File: src/rtl/pc_fetch_stage.sv
// Fetch stage: the PC register, the PC+4 incrementer and the IF/ID pipeline register.
// Redirect, stall and flush controls come from the EX stage and the hazard unit.
module pc_fetch_stage #(
    parameter logic [31:0] RESET_PC  = 32'h0000_0000,
    parameter logic [31:0] NOP_INSTR = 32'h0000_0013
) (
    input  logic        clk,
    input  logic        rst_n,
    input  logic        stall_f,
    input  logic        stall_d,
    input  logic        flush_d,
    input  logic        pc_src_e,
    input  logic [31:0] pc_target_e,
    input  logic [31:0] instr_f,
    output logic [31:0] pc_f,
    output logic [31:0] pc_plus4_f,
    output logic [31:0] instr_d,
    output logic [31:0] pc_d,
    output logic [31:0] pc_plus4_d,
    output logic        valid_d,
    output logic        misalign_e
);

    logic [31:0] pc_r;
    logic [31:0] pc_next_s;
    logic [31:0] pc_plus4_s;
    logic        misalign_r;
    logic        misalign_next_s;

    logic [31:0] instr_d_r;
    logic [31:0] pc_d_r;
    logic [31:0] pc_plus4_d_r;
    logic        valid_d_r;

    logic [31:0] instr_d_next_s;
    logic [31:0] pc_d_next_s;
    logic [31:0] pc_plus4_d_next_s;
    logic        valid_d_next_s;

    // Sequential PC increment; wraps silently past 0xFFFF_FFFC.
    always_comb begin
        pc_plus4_s = pc_r + 32'd4;
    end

    // PC next-state: a redirect beats a stall so a taken branch is never lost.
    always_comb begin
        pc_next_s       = pc_plus4_s;
        misalign_next_s = 1'b0;
        if (pc_src_e) begin
            pc_next_s       = {pc_target_e[31:2], 2'b00};
            misalign_next_s = (pc_target_e[1:0] != 2'b00);
        end else if (stall_f) begin
            pc_next_s       = pc_r;
            misalign_next_s = 1'b0;
        end else begin
            pc_next_s       = pc_plus4_s;
            misalign_next_s = 1'b0;
        end
    end

    // IF/ID next-state: flush wins over stall; otherwise capture the fetched word.
    always_comb begin
        instr_d_next_s    = instr_d_r;
        pc_d_next_s       = pc_d_r;
        pc_plus4_d_next_s = pc_plus4_d_r;
        valid_d_next_s    = valid_d_r;
        if (flush_d) begin
            instr_d_next_s    = NOP_INSTR;
            pc_d_next_s       = 32'h0000_0000;
            pc_plus4_d_next_s = 32'h0000_0000;
            valid_d_next_s    = 1'b0;
        end else if (stall_d) begin
            instr_d_next_s    = instr_d_r;
            pc_d_next_s       = pc_d_r;
            pc_plus4_d_next_s = pc_plus4_d_r;
            valid_d_next_s    = valid_d_r;
        end else begin
            instr_d_next_s    = instr_f;
            pc_d_next_s       = pc_r;
            pc_plus4_d_next_s = pc_plus4_s;
            valid_d_next_s    = 1'b1;
        end
    end

    // PC and misalignment flag registers; reset discards any pending redirect.
    always_ff @(posedge clk) begin
        if (!rst_n) begin
            pc_r       <= RESET_PC;
            misalign_r <= 1'b0;
        end else begin
            pc_r       <= pc_next_s;
            misalign_r <= misalign_next_s;
        end
    end

    // IF/ID pipeline register; reset loads a bubble.
    always_ff @(posedge clk) begin
        if (!rst_n) begin
            instr_d_r    <= NOP_INSTR;
            pc_d_r       <= 32'h0000_0000;
            pc_plus4_d_r <= 32'h0000_0000;
            valid_d_r    <= 1'b0;
        end else begin
            instr_d_r    <= instr_d_next_s;
            pc_d_r       <= pc_d_next_s;
            pc_plus4_d_r <= pc_plus4_d_next_s;
            valid_d_r    <= valid_d_next_s;
        end
    end

    assign pc_f       = pc_r;
    assign pc_plus4_f = pc_plus4_s;
    assign instr_d    = instr_d_r;
    assign pc_d       = pc_d_r;
    assign pc_plus4_d = pc_plus4_d_r;
    assign valid_d    = valid_d_r;
    assign misalign_e = misalign_r;

endmodule
File: config.mk
export PLATFORM = ihp-sg13g2
export DESIGN_NAME = pc_fetch_stage
export DESIGN_NICKNAME = d
export VERILOG_FILES = /design/src/rtl/pc_fetch_stage.sv
export SDC_FILE = /design/constraint.sdc
export NUM_CORES = 1
export LEC_CHECK = 0
export ABC_AREA = 1
export BUFFER_PORTS_ARGS = -buffer_cell sg13g2_buf_2
export CAP_MARGIN = 0
export CELL_PAD_IN_SITES_DETAIL_PLACEMENT = 1
export CELL_PAD_IN_SITES_GLOBAL_PLACEMENT = 1
export CORE_AREA = 18 18 183 186
export DETAILED_ROUTE_END_ITERATION = 6
export DIE_AREA = 0 0 201 204
export PLACE_DENSITY_LB_ADDON = 0.15
export SYNTH_ARGS = -nofsm -noshare
export SYNTH_HDL_FRONTEND = slang
export SYNTH_SLANG_ARGS = --single-unit
File: constraint.sdc
create_clock -name clk -period 2.7 [get_ports clk]
set_clock_uncertainty 0.05 [all_clocks]
set_input_delay 0.675 -clock clk [delete_from_list [all_inputs] [get_ports clk]]
set_output_delay 0.675 -clock clk [all_outputs]
set_load 0.01 [all_outputs]
# Yosys cells after proc, flatten, opt, wreduce, memory -nomap -nowiden

Index checks and enable logic that the tools add are counted.

$add $sub $neg: 1
Equal/unequal tests: 1
Multiplexer cells: 2
Bitwise gates (word level): 1
Reduce and logical (&&, ||, !) cells: 4

Operators with widths:

| operator                                                        | number |
|---|---|
| 32-bit two-way mux                                              | 2 |
| 32-bit by 3-bit adder with 32-bit output, second input constant | 1 |
| 2-bit OR reduction                                              | 2 |
| 2-bit by 1-bit != test with 1-bit output, second input constant | 1 |
| 2-bit AND reduction                                             | 1 |
| 2-bit nonzero test                                              | 1 |
| 1-bit inverter                                                  | 1 |

Register bits after elaboration: 130
Input bits: 70
Output and inout bits: 162
Logic and storage cells: 16

# Logic depth before layout (Yosys ltp)

Gate-level depths: netlist (run 1).

Depth after elaboration: 3
Mapped depth: 14
Depth with buffers taken out: 14

# Least setup slack after synthesis (run 1)

No wires, ideal clock.

Path kind: register to output
Start: reg pc_r[2], in the netlist pc_f[2]
End: out pc_plus4_f[30]
Arrival time: 1.844 ns
Required time: 1.975 ns
Slack: 0.131 ns
Stages on the path, launching flop included: 14
Path buffers: 0
Path through: dfrbpq_1 -> nand2_2 -> nor3_2 -> nand4_1 -> nor3_2 -> nand4_1 -> nor3_2 -> nand4_1 -> nor2_2 -> nand2_2 -> nor2_2 -> nand3b_1 -> nand2_1 -> inv_1

Word-level cells in the longest chain between the ends: 1

Ends and longest elaborated chain:

| element                                  | RTL line | text |
|---|---|---|
| from (decl)                              | 24       | `logic [31:0] pc_r;` |
| from (signal assigned)                   | 91       | `pc_r <= pc_next_s;` |
| 32-bit by 3-bit adder with 32-bit output | 42       | `pc_plus4_s = pc_r + 32'd4;` |
| to (decl)                                | 16       | `output logic [31:0] pc_plus4_f,` |

Every way passes these cells.

# Worst setup path after layout (run 1)

Start: reg pc_r[4], in the netlist pc_f[4]
End: out pc_plus4_f[30]

The elaborated chain is that of the path after synthesis.

==> run summary, run 1 <==
Status: finished, violations left
Failing checks: max-fanout violations, negative setup slack
Vias per std cell: 5.02
Library cells used by synthesis: 26
Fin worst setup slack: -0.247 ns
Worst-Margin Slew: 0.412 ns
DRT iter0 DRCs: 232
Fraction of the cycle the final worst path needs: 1.09
Hold Crit Class: reg -> reg
RR Startpoint: pc_f[4]$_SDFFE_PN0P_
Final WL: 30600 µm
Routed Antenna Nets: 0
Hold-fix buffers at CTS: 0
Min-delay src: valid_d$_SDFFE_PP0N_
Design area: 15800 µm²
Horiz. Die Dim: 201 µm
Effective utilization at floorplan: 0.379
Total CTS buffers: 49
FP Rows: 44
GRT Overall Usage: 0.0951
Layout Nets: 1210
Vias in the first global route: 6099
R2R depth: 29
First-pass GRT wire length: 44000 µm
Critical path data required time: 1.98 ns
Maxcap violations: 0
Well tap count: 0
Peak supply drop: 4.49 mV
Clock buffer depth: 3
Seq cells post-synth: 124
Die area: 41000 µm²
Pin count of the biggest net entering global routing: 17
# setup viols final: 9
Antenna violations before repair: 0
Yosys warns: 1
Slew Viols, Final: 0
Post-Syn Area: 10400 µm²
# H-tree levels: 5
Share of cells above drive strength 1: 0.283
Clk Latency, worst-skew pair: 0.37 ns
DRC: 0
Setup Crit Path Kind: reg -> out
First-pass DRT Iterations: 4
R2R setup slack: -0.17 ns
WHS Path Cells: 2
# clock sinks: 124
Tmin final: 2.95 ns
Reg-to-reg critical path endpoint: pc_f[30]$_SDFFE_PN0P_
Die extent in y: 204 µm
Final hold violation count: 0
Max-fanout violation count: 1
Worst Setup Start Kind: register
CP Data Arrival Time: 2.22 ns
WHS Endpoint: valid_d$_SDFFE_PP0N_
Total grt overflow: 0
IO buf count: 223
Routed via count: 5730
Inserted Diodes: 0
Final HPWL DP: 23300 µm
Highest Clock Rate: 0.339 GHz
Clock Root Buffer: buf_8
Hold Slack: 0.249 ns
Core area: 27400 µm²
Register area share after synthesis: 0.585
Post-Place Cell Area: 13500 µm²
Routed WL per cell: 26.8 µm
RSZ-0062 raised after global routing: true
Post-Syn Instances: 642
Worst-path clk slew: 0.02 ns
Syn_area_per_cell: 16.2 µm²
Slew margin rel.: 0.836
GP Congestion: 0.590
Pwr dens: 346 nW/µm²
P&R area growth vs syn: 51.6%
I/O pin count: 232
TritonCTS clock tree: built
Crit-path max FO: 3
Leakage: 0.714 µW
Element type at the critical path end: primary output
==> through the flow <==
stage,total power [µW],util,worst slack [ns],setup TNS [ns],instances
2_1_floorplan,2790,-,0.131,0,772
3_3_place_gp,2970,0.494,-0.0157,-0.0157,1019
3_5_place_dp,2970,0.494,-0.0929,-0.312,1019
5_1_grt,5610,0.575,-0.415,-3.63,1142
6_report,5450,0.575,-0.247,-1.49,1142
4_1_cts,5460,0.565,-0.301,-2.40,1118
==> critical path, stage by stage (launching register included) <==
cell,delay (ns)
dfrbpq_1,0.18
inv_2,0.04
nor3_2,0.12
nand4_1,0.12
buf_2,0.12
nor3_2,0.10
nand4_1,0.19
nor3_2,0.15
nand4_1,0.18
nor2_2,0.11
nand2_2,0.07
nor2_2,0.10
nand3b_1,0.12
buf_1,0.10
nand2_2,0.06
inv_2,0.04
buf_8,0.07
==> flip-flops by register name, indices dropped and copies added (netlist names) <==
name,flops
valid_d,1
pc_f,30
pc_plus4_d,30
pc_d,30
instr_d,32
misalign_e,1
==> cells by family after synthesis <==
logic type / count (synthesis) / synth area share
AO/OA/AOI/OAI: 237 / 0.213
buffers and inverters: 152 / 0.0887
flip-flops: 124 / 0.585
AND/OR/NAND/NOR: 109 / 0.0872
XOR/XNOR: 18 / 0.0252
other: 2 / 0.00140
==> layout make-up <==
type                            instances  area, µm²
Timing Repair Buffer                  368       3150
Tie cell                              132        958
Inverter                              101        568
Sequential cell                       124       6080
Multi-Input combinational cell        364       3470
Clock buffer                           49       1500
Fill cell                            1925      11600
Clock inverter                          4       21.8
==> how the worst max path moves through the flow <==
stage	startpoint	end	slack, ns	cells after the start
finish	pc_f[4]$_SDFFE_PN0P_	pc_plus4_f[30]	-0.25	16
global route	pc_f[4]$_SDFFE_PN0P_	pc_plus4_f[30]	-0.42	16
CTS	pc_f[2]$_SDFFE_PN0P_	pc_plus4_f[30]	-0.30	15
detailed placement	pc_f[5]$_SDFFE_PN0P_	pc_plus4_f[30]	-0.09	14
global placement	pc_f[5]$_SDFFE_PN0P_	pc_plus4_f[30]	-0.02	14
floorplan	pc_f[2]$_SDFFE_PN0P_	pc_plus4_f[30]	0.13	13
==> timing repair <==
| action | 4_1_cts | 5_1_grt |
|---|---|---|
| setup buffers | 46 | 35 |
| pin swaps | 17 | 22 |
| setup endpoints to repair | 15 | 20 |
| resized for setup | 14 | 29 |
| gates cloned | 0 | 0 |
==> cells in the final DEF (no fill, tap or decap), drive strengths merged <==
| master | count |
|---|---|
| a22oi | 29 |
| nor4 | 3 |
| buf | 417 |
| o21ai | 89 |
| nand3 | 7 |
| inv | 105 |
| and2 | 2 |
| nand4 | 5 |
| dfrbpq | 124 |
| tiehi | 124 |
| tielo | 8 |
| nor3 | 9 |
| a21oi | 117 |
| nand2 | 53 |
| xnor2 | 17 |
| a221oi | 1 |
| nor2 | 27 |
| xor2 | 1 |
| a21o | 1 |
| nand3b | 1 |
| nor2b | 2 |
==> power by group <==
| part | switching [µW] | internal [µW] |
|---|---|---|
| clock network | 714 | 1760 |
| logic | 221 | 141 |
| registers | 38.7 | 2580 |
==> cell usage after synthesis (all sizes together) <==
cell	count	area share
and2	2	0.0017
o21ai	89	0.078
a21o	1	0.0012
nor2b	2	0.0021
tielo	1	0.00070
nand3	7	0.0061
dfrbpq	124	0.58
xnor2	17	0.024
inv	101	0.053
nor3	9	0.010
a21oi	117	0.10
buf	51	0.036
xor2	1	0.0014
tiehi	1	0.00070
nand3b	1	0.0012
nor2	27	0.020
nand2	53	0.038
nor4	3	0.0031
a221oi	1	0.0014
nand4	5	0.0052
a22oi	29	0.030
==> metal layers <==
layer	track usage	vias to the layer above	part of all wire	routed length, µm
Metal1	-	3091	-	-
Metal2	0.237	2593	0.56	17100
Metal3	0.151	46	0.43	13300
Metal4	0	0	0.0069	210
Metal5	0	-	0	0
No activity file was read; power rests on OpenSTA's default activity.
==> run 2: changes to the inputs <==
Settings changed: MAX_ROUTING_LAYER from default to Metal4, SLEW_MARGIN from default to 20.
==> run 2 against run 1 <==
The run still ends with max-fanout violations, negative setup slack unresolved; hold slack improved by 0.00059 ns; cell count fell by 0.26%; die area did not move; cell area fell by 0.14%; worst setup slack got worse by 0.0051 ns; sequential share of layout area rose by 0.053 points; largest cell class unchanged; highest routed layer unchanged.
==> run summary, run 2 (same netlist as run 1, synthesis figures left out) <==
Fin util: 0.575 (about the same)
GP Congestion: 0.740 (was 0.590)
Critical path data required time: 1.98 ns (about the same)
Worst-path clk slew: 0.02 ns (about the same)
CP bufs+invs: 5 (unchanged)
Effective utilization at floorplan: 0.379 (unchanged)
Clock Root Buffer: buf_8 (unchanged)
Maxcap violations: 0 (unchanged)
Total grt overflow: 0 (unchanged)
TritonCTS clock tree: built (unchanged)
Max-fanout violation count: 1 (unchanged)
Leakage: 0.716 µW (was 0.714 µW)
Grt Metal2 use: 0.237 (about the same)
Slew margin rel.: 0.841 (was 0.836)
Most common cell after layout, fill and taps aside: buf_2 (unchanged)
Inserted Diodes: 0 (unchanged)
Slew Viols, Final: 0 (unchanged)
Share of cells above drive strength 1: 0.284 (was 0.283)
Clock buffer depth: 3 (unchanged)
FP Rows: 44 (unchanged)
Most frequent cells in the layout: buf_2 (232), buf_1 (129), tiehi (124), dfrbpq_1 (121), a21oi_1 (116) (was buf_2 (232), buf_1 (132), tiehi (124), dfrbpq_1 (121), a21oi_1 (116))
Well tap count: 0 (unchanged)
# setup viols final: 10 (was 9)
Pwr dens: 346 nW/µm² (about the same)
Highest Clock Rate: 0.339 GHz (about the same)
Core area: 27400 µm² (unchanged)
# clock sinks: 124 (unchanged)
First-pass DRT Iterations: 4 (unchanged)
RR Startpoint: pc_f[4]$_SDFFE_PN0P_ (unchanged)
Routed Antenna Nets: 0 (unchanged)
Hold Crit Class: reg -> reg (unchanged)
# H-tree levels: 5 (unchanged)
Status: finished, violations left (unchanged)
Peak supply drop: 4.51 mV (was 4.49 mV)
Crit-path max FO: 3 (unchanged)
Crit path max-delay family: simple AND/OR/NAND/NOR gates (unchanged)
Routed WL per cell: 26.8 µm (about the same)
First-pass GRT wire length: 44200 µm (was 44000 µm)
Horiz. Die Dim: 201 µm (unchanged)
Pin count of the biggest net entering global routing: 17 (unchanged)
Worst-Margin Slew: 0.397 ns (was 0.412 ns)
Critical path's largest stage delay: 0.19 ns (about the same)
Fraction of the cycle the final worst path needs: 1.09 (about the same)
Worst Setup Start Kind: register (unchanged)
Design area: 15700 µm² (was 15800 µm²)
Final HPWL DP: 23300 µm (unchanged)
Fin worst setup slack: -0.252 ns (was -0.247 ns)
GRT Overall Usage: 0.131 (was 0.0951)
Min-delay src: valid_d$_SDFFE_PP0N_ (unchanged)
Die extent in y: 204 µm (unchanged)
Layout Nets: 1207 (was 1210)
Setup Crit Path Kind: reg -> out (unchanged)
DRC: 0 (unchanged)
Routed via count: 5754 (was 5730)
Failing checks: max-fanout violations, negative setup slack (unchanged)
R2R depth: 29 (unchanged)
Die area: 41000 µm² (unchanged)
Reg-to-reg critical path endpoint: pc_f[30]$_SDFFE_PN0P_ (unchanged)
Element type at the critical path end: primary output (unchanged)
CP Data Arrival Time: 2.23 ns (was 2.22 ns)
RSZ-0062 raised after global routing: true (unchanged)
Slowest CP cell: nand4_1 (unchanged)
Total CTS buffers: 49 (unchanged)
Clk Latency, worst-skew pair: 0.37 ns (about the same)
Tmin final: 2.95 ns (about the same)
Metal4 GRT Util: 0 (unchanged)
IO buf count: 223 (unchanged)
Max reg flops: 32 (unchanged)
Metal3 GRT Util: 0.151 (about the same)
P&R area growth vs syn: 51.4% (was 51.6%)
Final WL: 30600 µm (about the same)
Crit-path cells: inv_2 > nor3_2 > nand4_1 > buf_2 > nor3_2 > nand4_1 > nor3_2 > nand4_1 > nor2_2 > nand2_2 > nor2_2 > nand3b_1 > buf_1 > nand2_2 > inv_2 > buf_8 (unchanged)
Antenna violations before repair: 0 (unchanged)
Post-Place Cell Area: 13500 µm² (unchanged)
Vias in the first global route: 6126 (was 6099)
WHS Path Cells: 2 (unchanged)
DRT iter0 DRCs: 191 (was 232)
WHS Endpoint: valid_d$_SDFFE_PP0N_ (unchanged)
I/O pin count: 232 (unchanged)
Vias per std cell: 5.05 (was 5.02)
Most Crowded Layer GR: Metal2 (unchanged)
Final hold violation count: 0 (unchanged)
R2R setup slack: -0.17 ns (about the same)
run 2: cell types whose count changed in the layout (fill, tap and decap cells not counted), sizes merged:
cell and delta:
buf -3
run 2: metrics by stage:
step	setup WS [ns]	instances	total power [µW]	TNS [ns]	hold WS (ns)
final	-0.252	1139	5450	-1.52	0.249
after global routing	-0.415	1139	5610	-3.65	0.266
after CTS	-0.301	1118	5460	-2.40	0.251
after detailed placement	-0.0929	1019	2970	-0.312	0.243
after global placement	-0.0157	1019	2970	-0.0157	0.233
after floorplan	0.131	772	2790	0	0.241
run 2: layout make-up:
cell class | instances | area [µm²]
clock buffers | 49 | 1500
fillers | 1922 | 11700
clock inverters | 4 | 21.8
multi-input cells | 364 | 3470
inverters | 101 | 568
repair buffers | 365 | 3130
tie cells | 132 | 958
flip-flops and latches | 124 | 6080
run 2: tightest hold or removal path: stages, from the launching register on:
cell and delay, ns:
dfrbpq_1 0.17, inv_1 0.03, a21oi_1 0.06
run 2: per-layer routing:
layer | wire (µm) | up-vias
Metal1 | - | 3083
Metal5 | 0 | -
Metal3 | 13200 | 49
Metal4 | 229 | 0
Metal2 | 17100 | 2622
run 2: repair_timing:
| action | 4_1_cts | 5_1_grt |
|---|---|---|
| gates resized for setup | 14 | 29 |
| setup buffers | 46 | 32 |
| pin swaps | 17 | 21 |
| endpoints found under the setup margin | 15 | 20 |
| gates cloned | 0 | 0 |
| hold buffers | 0 | 0 |
run 2: power by group:
part           switching, µW  internal [µW]
logic                    221            140
registers               38.6           2580
clock network            716           1760
run 2: how the worst max path moves through the flow:
stage	startpoint	end	slack [ns]	cells after the start
6_report	pc_f[4]$_SDFFE_PN0P_	pc_plus4_f[30]	-0.25	16
5_1_grt	pc_f[4]$_SDFFE_PN0P_	pc_plus4_f[30]	-0.42	16
4_1_cts	pc_f[2]$_SDFFE_PN0P_	pc_plus4_f[30]	-0.30	15
3_5_place_dp	pc_f[5]$_SDFFE_PN0P_	pc_plus4_f[30]	-0.09	14
3_3_place_gp	pc_f[5]$_SDFFE_PN0P_	pc_plus4_f[30]	-0.02	14
2_1_floorplan	pc_f[2]$_SDFFE_PN0P_	pc_plus4_f[30]	0.13	13
==> run 3: changes to the inputs <==
Clock period 2.7 ns to 3.26 ns, I/O delays scaled along.
==> run 3 against run 2 <==
Die area is the same; combinational power shrank 20%; non-clock buffer count shrank 46; highest routed layer unchanged; clock power is 17% lower; critical path depth did not move; routed wire length decreased by 4.7%; critical path type unchanged; register-to-register slack improved by 1.3 ns; the run ends with max-fanout violations unresolved.
==> run summary, run 3 (same netlist as run 1, synthesis figures left out) <==
Status: finished, violations left (unchanged)
Failing checks: max-fanout violations (was max-fanout violations, negative setup slack)
Max-fanout violation count: 1 (unchanged)
Tmin final: 3.10 ns
Setup Crit Path Kind: reg -> out (unchanged)
Min-delay src: valid_d$_SDFFE_PP0N_ (unchanged)
Core area: 27400 µm² (unchanged)
# clock sinks: 124 (unchanged)
CP Data Arrival Time: 2.24 ns (was 2.23 ns)
Vias in the first global route: 6186 (was 6126)
Leakage: 0.739 µW (was 0.716 µW)
CP Launch Point: pc_f[2]$_SDFFE_PN0P_ (was pc_f[4]$_SDFFE_PN0P_)
Final WL: 29100 µm (was 30600 µm)
Pin count of the biggest net entering global routing: 17 (unchanged)
Highest Clock Rate: 0.322 GHz
Fraction of the cycle the final worst path needs: 0.952
Inserted Diodes: 0 (unchanged)
RR Startpoint: pc_f[2]$_SDFFE_PN0P_ (was pc_f[4]$_SDFFE_PN0P_)
# setup viols final: 0 (was 10)
P&R area growth vs syn: 47.3% (was 51.4%)
Effective utilization at floorplan: 0.379 (unchanged)
Worst Setup Start Kind: register (unchanged)
Most frequent cells in the layout: buf_2 (229), tiehi (124), dfrbpq_1 (121), a21oi_1 (117), inv_1 (104) (was buf_2 (232), buf_1 (129), tiehi (124), dfrbpq_1 (121), a21oi_1 (116))
DRC: 0 (unchanged)
Routed via count: 5578 (was 5754)
Layout Nets: 1161 (was 1207)
Slew Viols, Final: 0 (unchanged)
Hold-fix buffers at CTS: 0 (unchanged)
Element type at the critical path end: primary output (unchanged)
Pwr dens: 294 nW/µm² (was 346 nW/µm²)
TritonCTS clock tree: built (unchanged)
Share of cells above drive strength 1: 0.274 (was 0.284)
Worst-Margin Slew: 0.684 ns (was 0.397 ns)
Critical path data required time: 2.39 ns (was 1.98 ns)
Crit path max-delay family: simple AND/OR/NAND/NOR gates (unchanged)
Final HPWL DP: 22900 µm (was 23300 µm)
Total grt overflow: 0 (unchanged)
Clk Latency, worst-skew pair: 0.37 ns (about the same)
CP bufs+invs: 4 (was 5)
IO buf count: 223 (unchanged)
Maxcap violations: 0 (unchanged)
Slew margin rel.: 0.727 (was 0.841)
Routed WL per cell: 26.6 µm (was 26.8 µm)
RSZ-0062 raised after global routing: true (unchanged)
Routed wl Metal4: 448 µm (was 229 µm)
FP Rows: 44 (unchanged)
GRT Overall Usage: 0.128 (was 0.131)
Horiz. Die Dim: 201 µm (unchanged)
Crit-path cells: nand2_2 > nor3_2 > nand4_1 > buf_4 > nor3_2 > nand4_1 > buf_1 > nor3_2 > nand4_1 > nor2_2 > nand2_2 > nor2_2 > nand3b_1 > nand2_2 > inv_2 > buf_8 (was inv_2 > nor3_2 > nand4_1 > buf_2 > nor3_2 > nand4_1 > nor3_2 > nand4_1 > nor2_2 > nand2_2 > nor2_2 > nand3b_1 > buf_1 > nand2_2 > inv_2 > buf_8)
Antenna violations before repair: 0 (unchanged)
Vias per std cell: 5.10 (was 5.05)
Routed Antenna Nets: 0 (unchanged)
Wire length on Metal2: 15700 µm (was 17100 µm)
Most common cell after layout, fill and taps aside: buf_2 (unchanged)
Die area: 41000 µm² (unchanged)
Final hold violation count: 0 (unchanged)
I/O pin count: 232 (unchanged)
Hold Crit Class: reg -> reg (unchanged)
Slowest CP cell: dfrbpq_2 (was nand4_1)
Clock Root Buffer: buf_8 (unchanged)
First-pass DRT Iterations: 4 (unchanged)
First-pass GRT wire length: 43200 µm (was 44200 µm)
# H-tree levels: 5 (unchanged)
Fin util: 0.559 (was 0.575)
Critical path's largest stage delay: 0.20 ns (was 0.19 ns)
Worst-path clk slew: 0.02 ns (about the same)
Crit-path max FO: 5 (was 3)
DRT iter0 DRCs: 189 (was 191)
Max reg flops: 32 (unchanged)
Routed wl Metal3: 13000 µm (was 13200 µm)
Clock buffer depth: 3 (unchanged)
Final TNS setup: 0 ns (was -1.52 ns)
GP Congestion: 0.714 (was 0.740)
Total CTS buffers: 49 (unchanged)
Die extent in y: 204 µm (unchanged)
Well tap count: 0 (unchanged)
Peak supply drop: 3.34 mV (was 4.51 mV)
[run 3: cell types whose count changed in the layout (fill, tap and decap cells not counted), sizes merged]
cell,previous run,this run
buf,414,368
[run 3: cell type report]
| type | instances | area, µm² |
|---|---|---|
| Fill cell | 1938 | 12100 |
| Sequential cell | 124 | 6080 |
| Multi-Input combinational cell | 364 | 3410 |
| Timing Repair Buffer | 319 | 2780 |
| Clock buffer | 49 | 1500 |
| Tie cell | 132 | 958 |
| Inverter | 101 | 552 |
| Clock inverter | 4 | 21.8 |
[run 3: final timing paths]
check             slack, ns  depth (start not counted)               endpoint
setup / recovery       0.16                         16         pc_plus4_f[30]
hold / removal         0.24                          2   valid_d$_SDFFE_PP0N_
setup reg to reg       1.08                         18  pc_f[27]$_SDFFE_PN0P_
hold reg to reg        0.24                          2   valid_d$_SDFFE_PP0N_
[run 3: routing by layer]
layer | GRT usage | share of wire
Metal2 | 0.228 | 0.54
Metal3 | 0.150 | 0.45
Metal4 | 0.00179 | 0.015
Metal5 | - | 0
[run 3: metrics by stage]
stage	instances	total power [µW]	instance area, µm²	hold slack (ns)	setup slack, ns
6_report	1093	4500	15300	0.241	0.156
5_1_grt	1093	4640	15300	0.260	-0.0204
4_1_cts	1081	4510	15200	0.245	0.00722
3_5_place_dp	1012	2460	13500	0.237	0.0592
3_3_place_gp	1012	2460	13500	0.235	0.193
2_1_floorplan	772	2310	11300	0.241	0.551
[run 3: power breakdown]
part	internal (µW)	total [µW]	switching (µW)
Sequential	2130	2170	32.9
Clock	1460	2040	588
Combinational	112	287	174
[run 3: tightest hold or removal path, cell delays in order (launching register included)]
cell and delay (ns):
dfrbpq_1 0.18, inv_1 0.03, a21oi_1 0.05
[run 3: what timing repair did]
action	CTS	global route
setup buffers	16	15
gates resized for setup	3	7
pin swaps	10	12
endpoints found under the setup margin	6	13
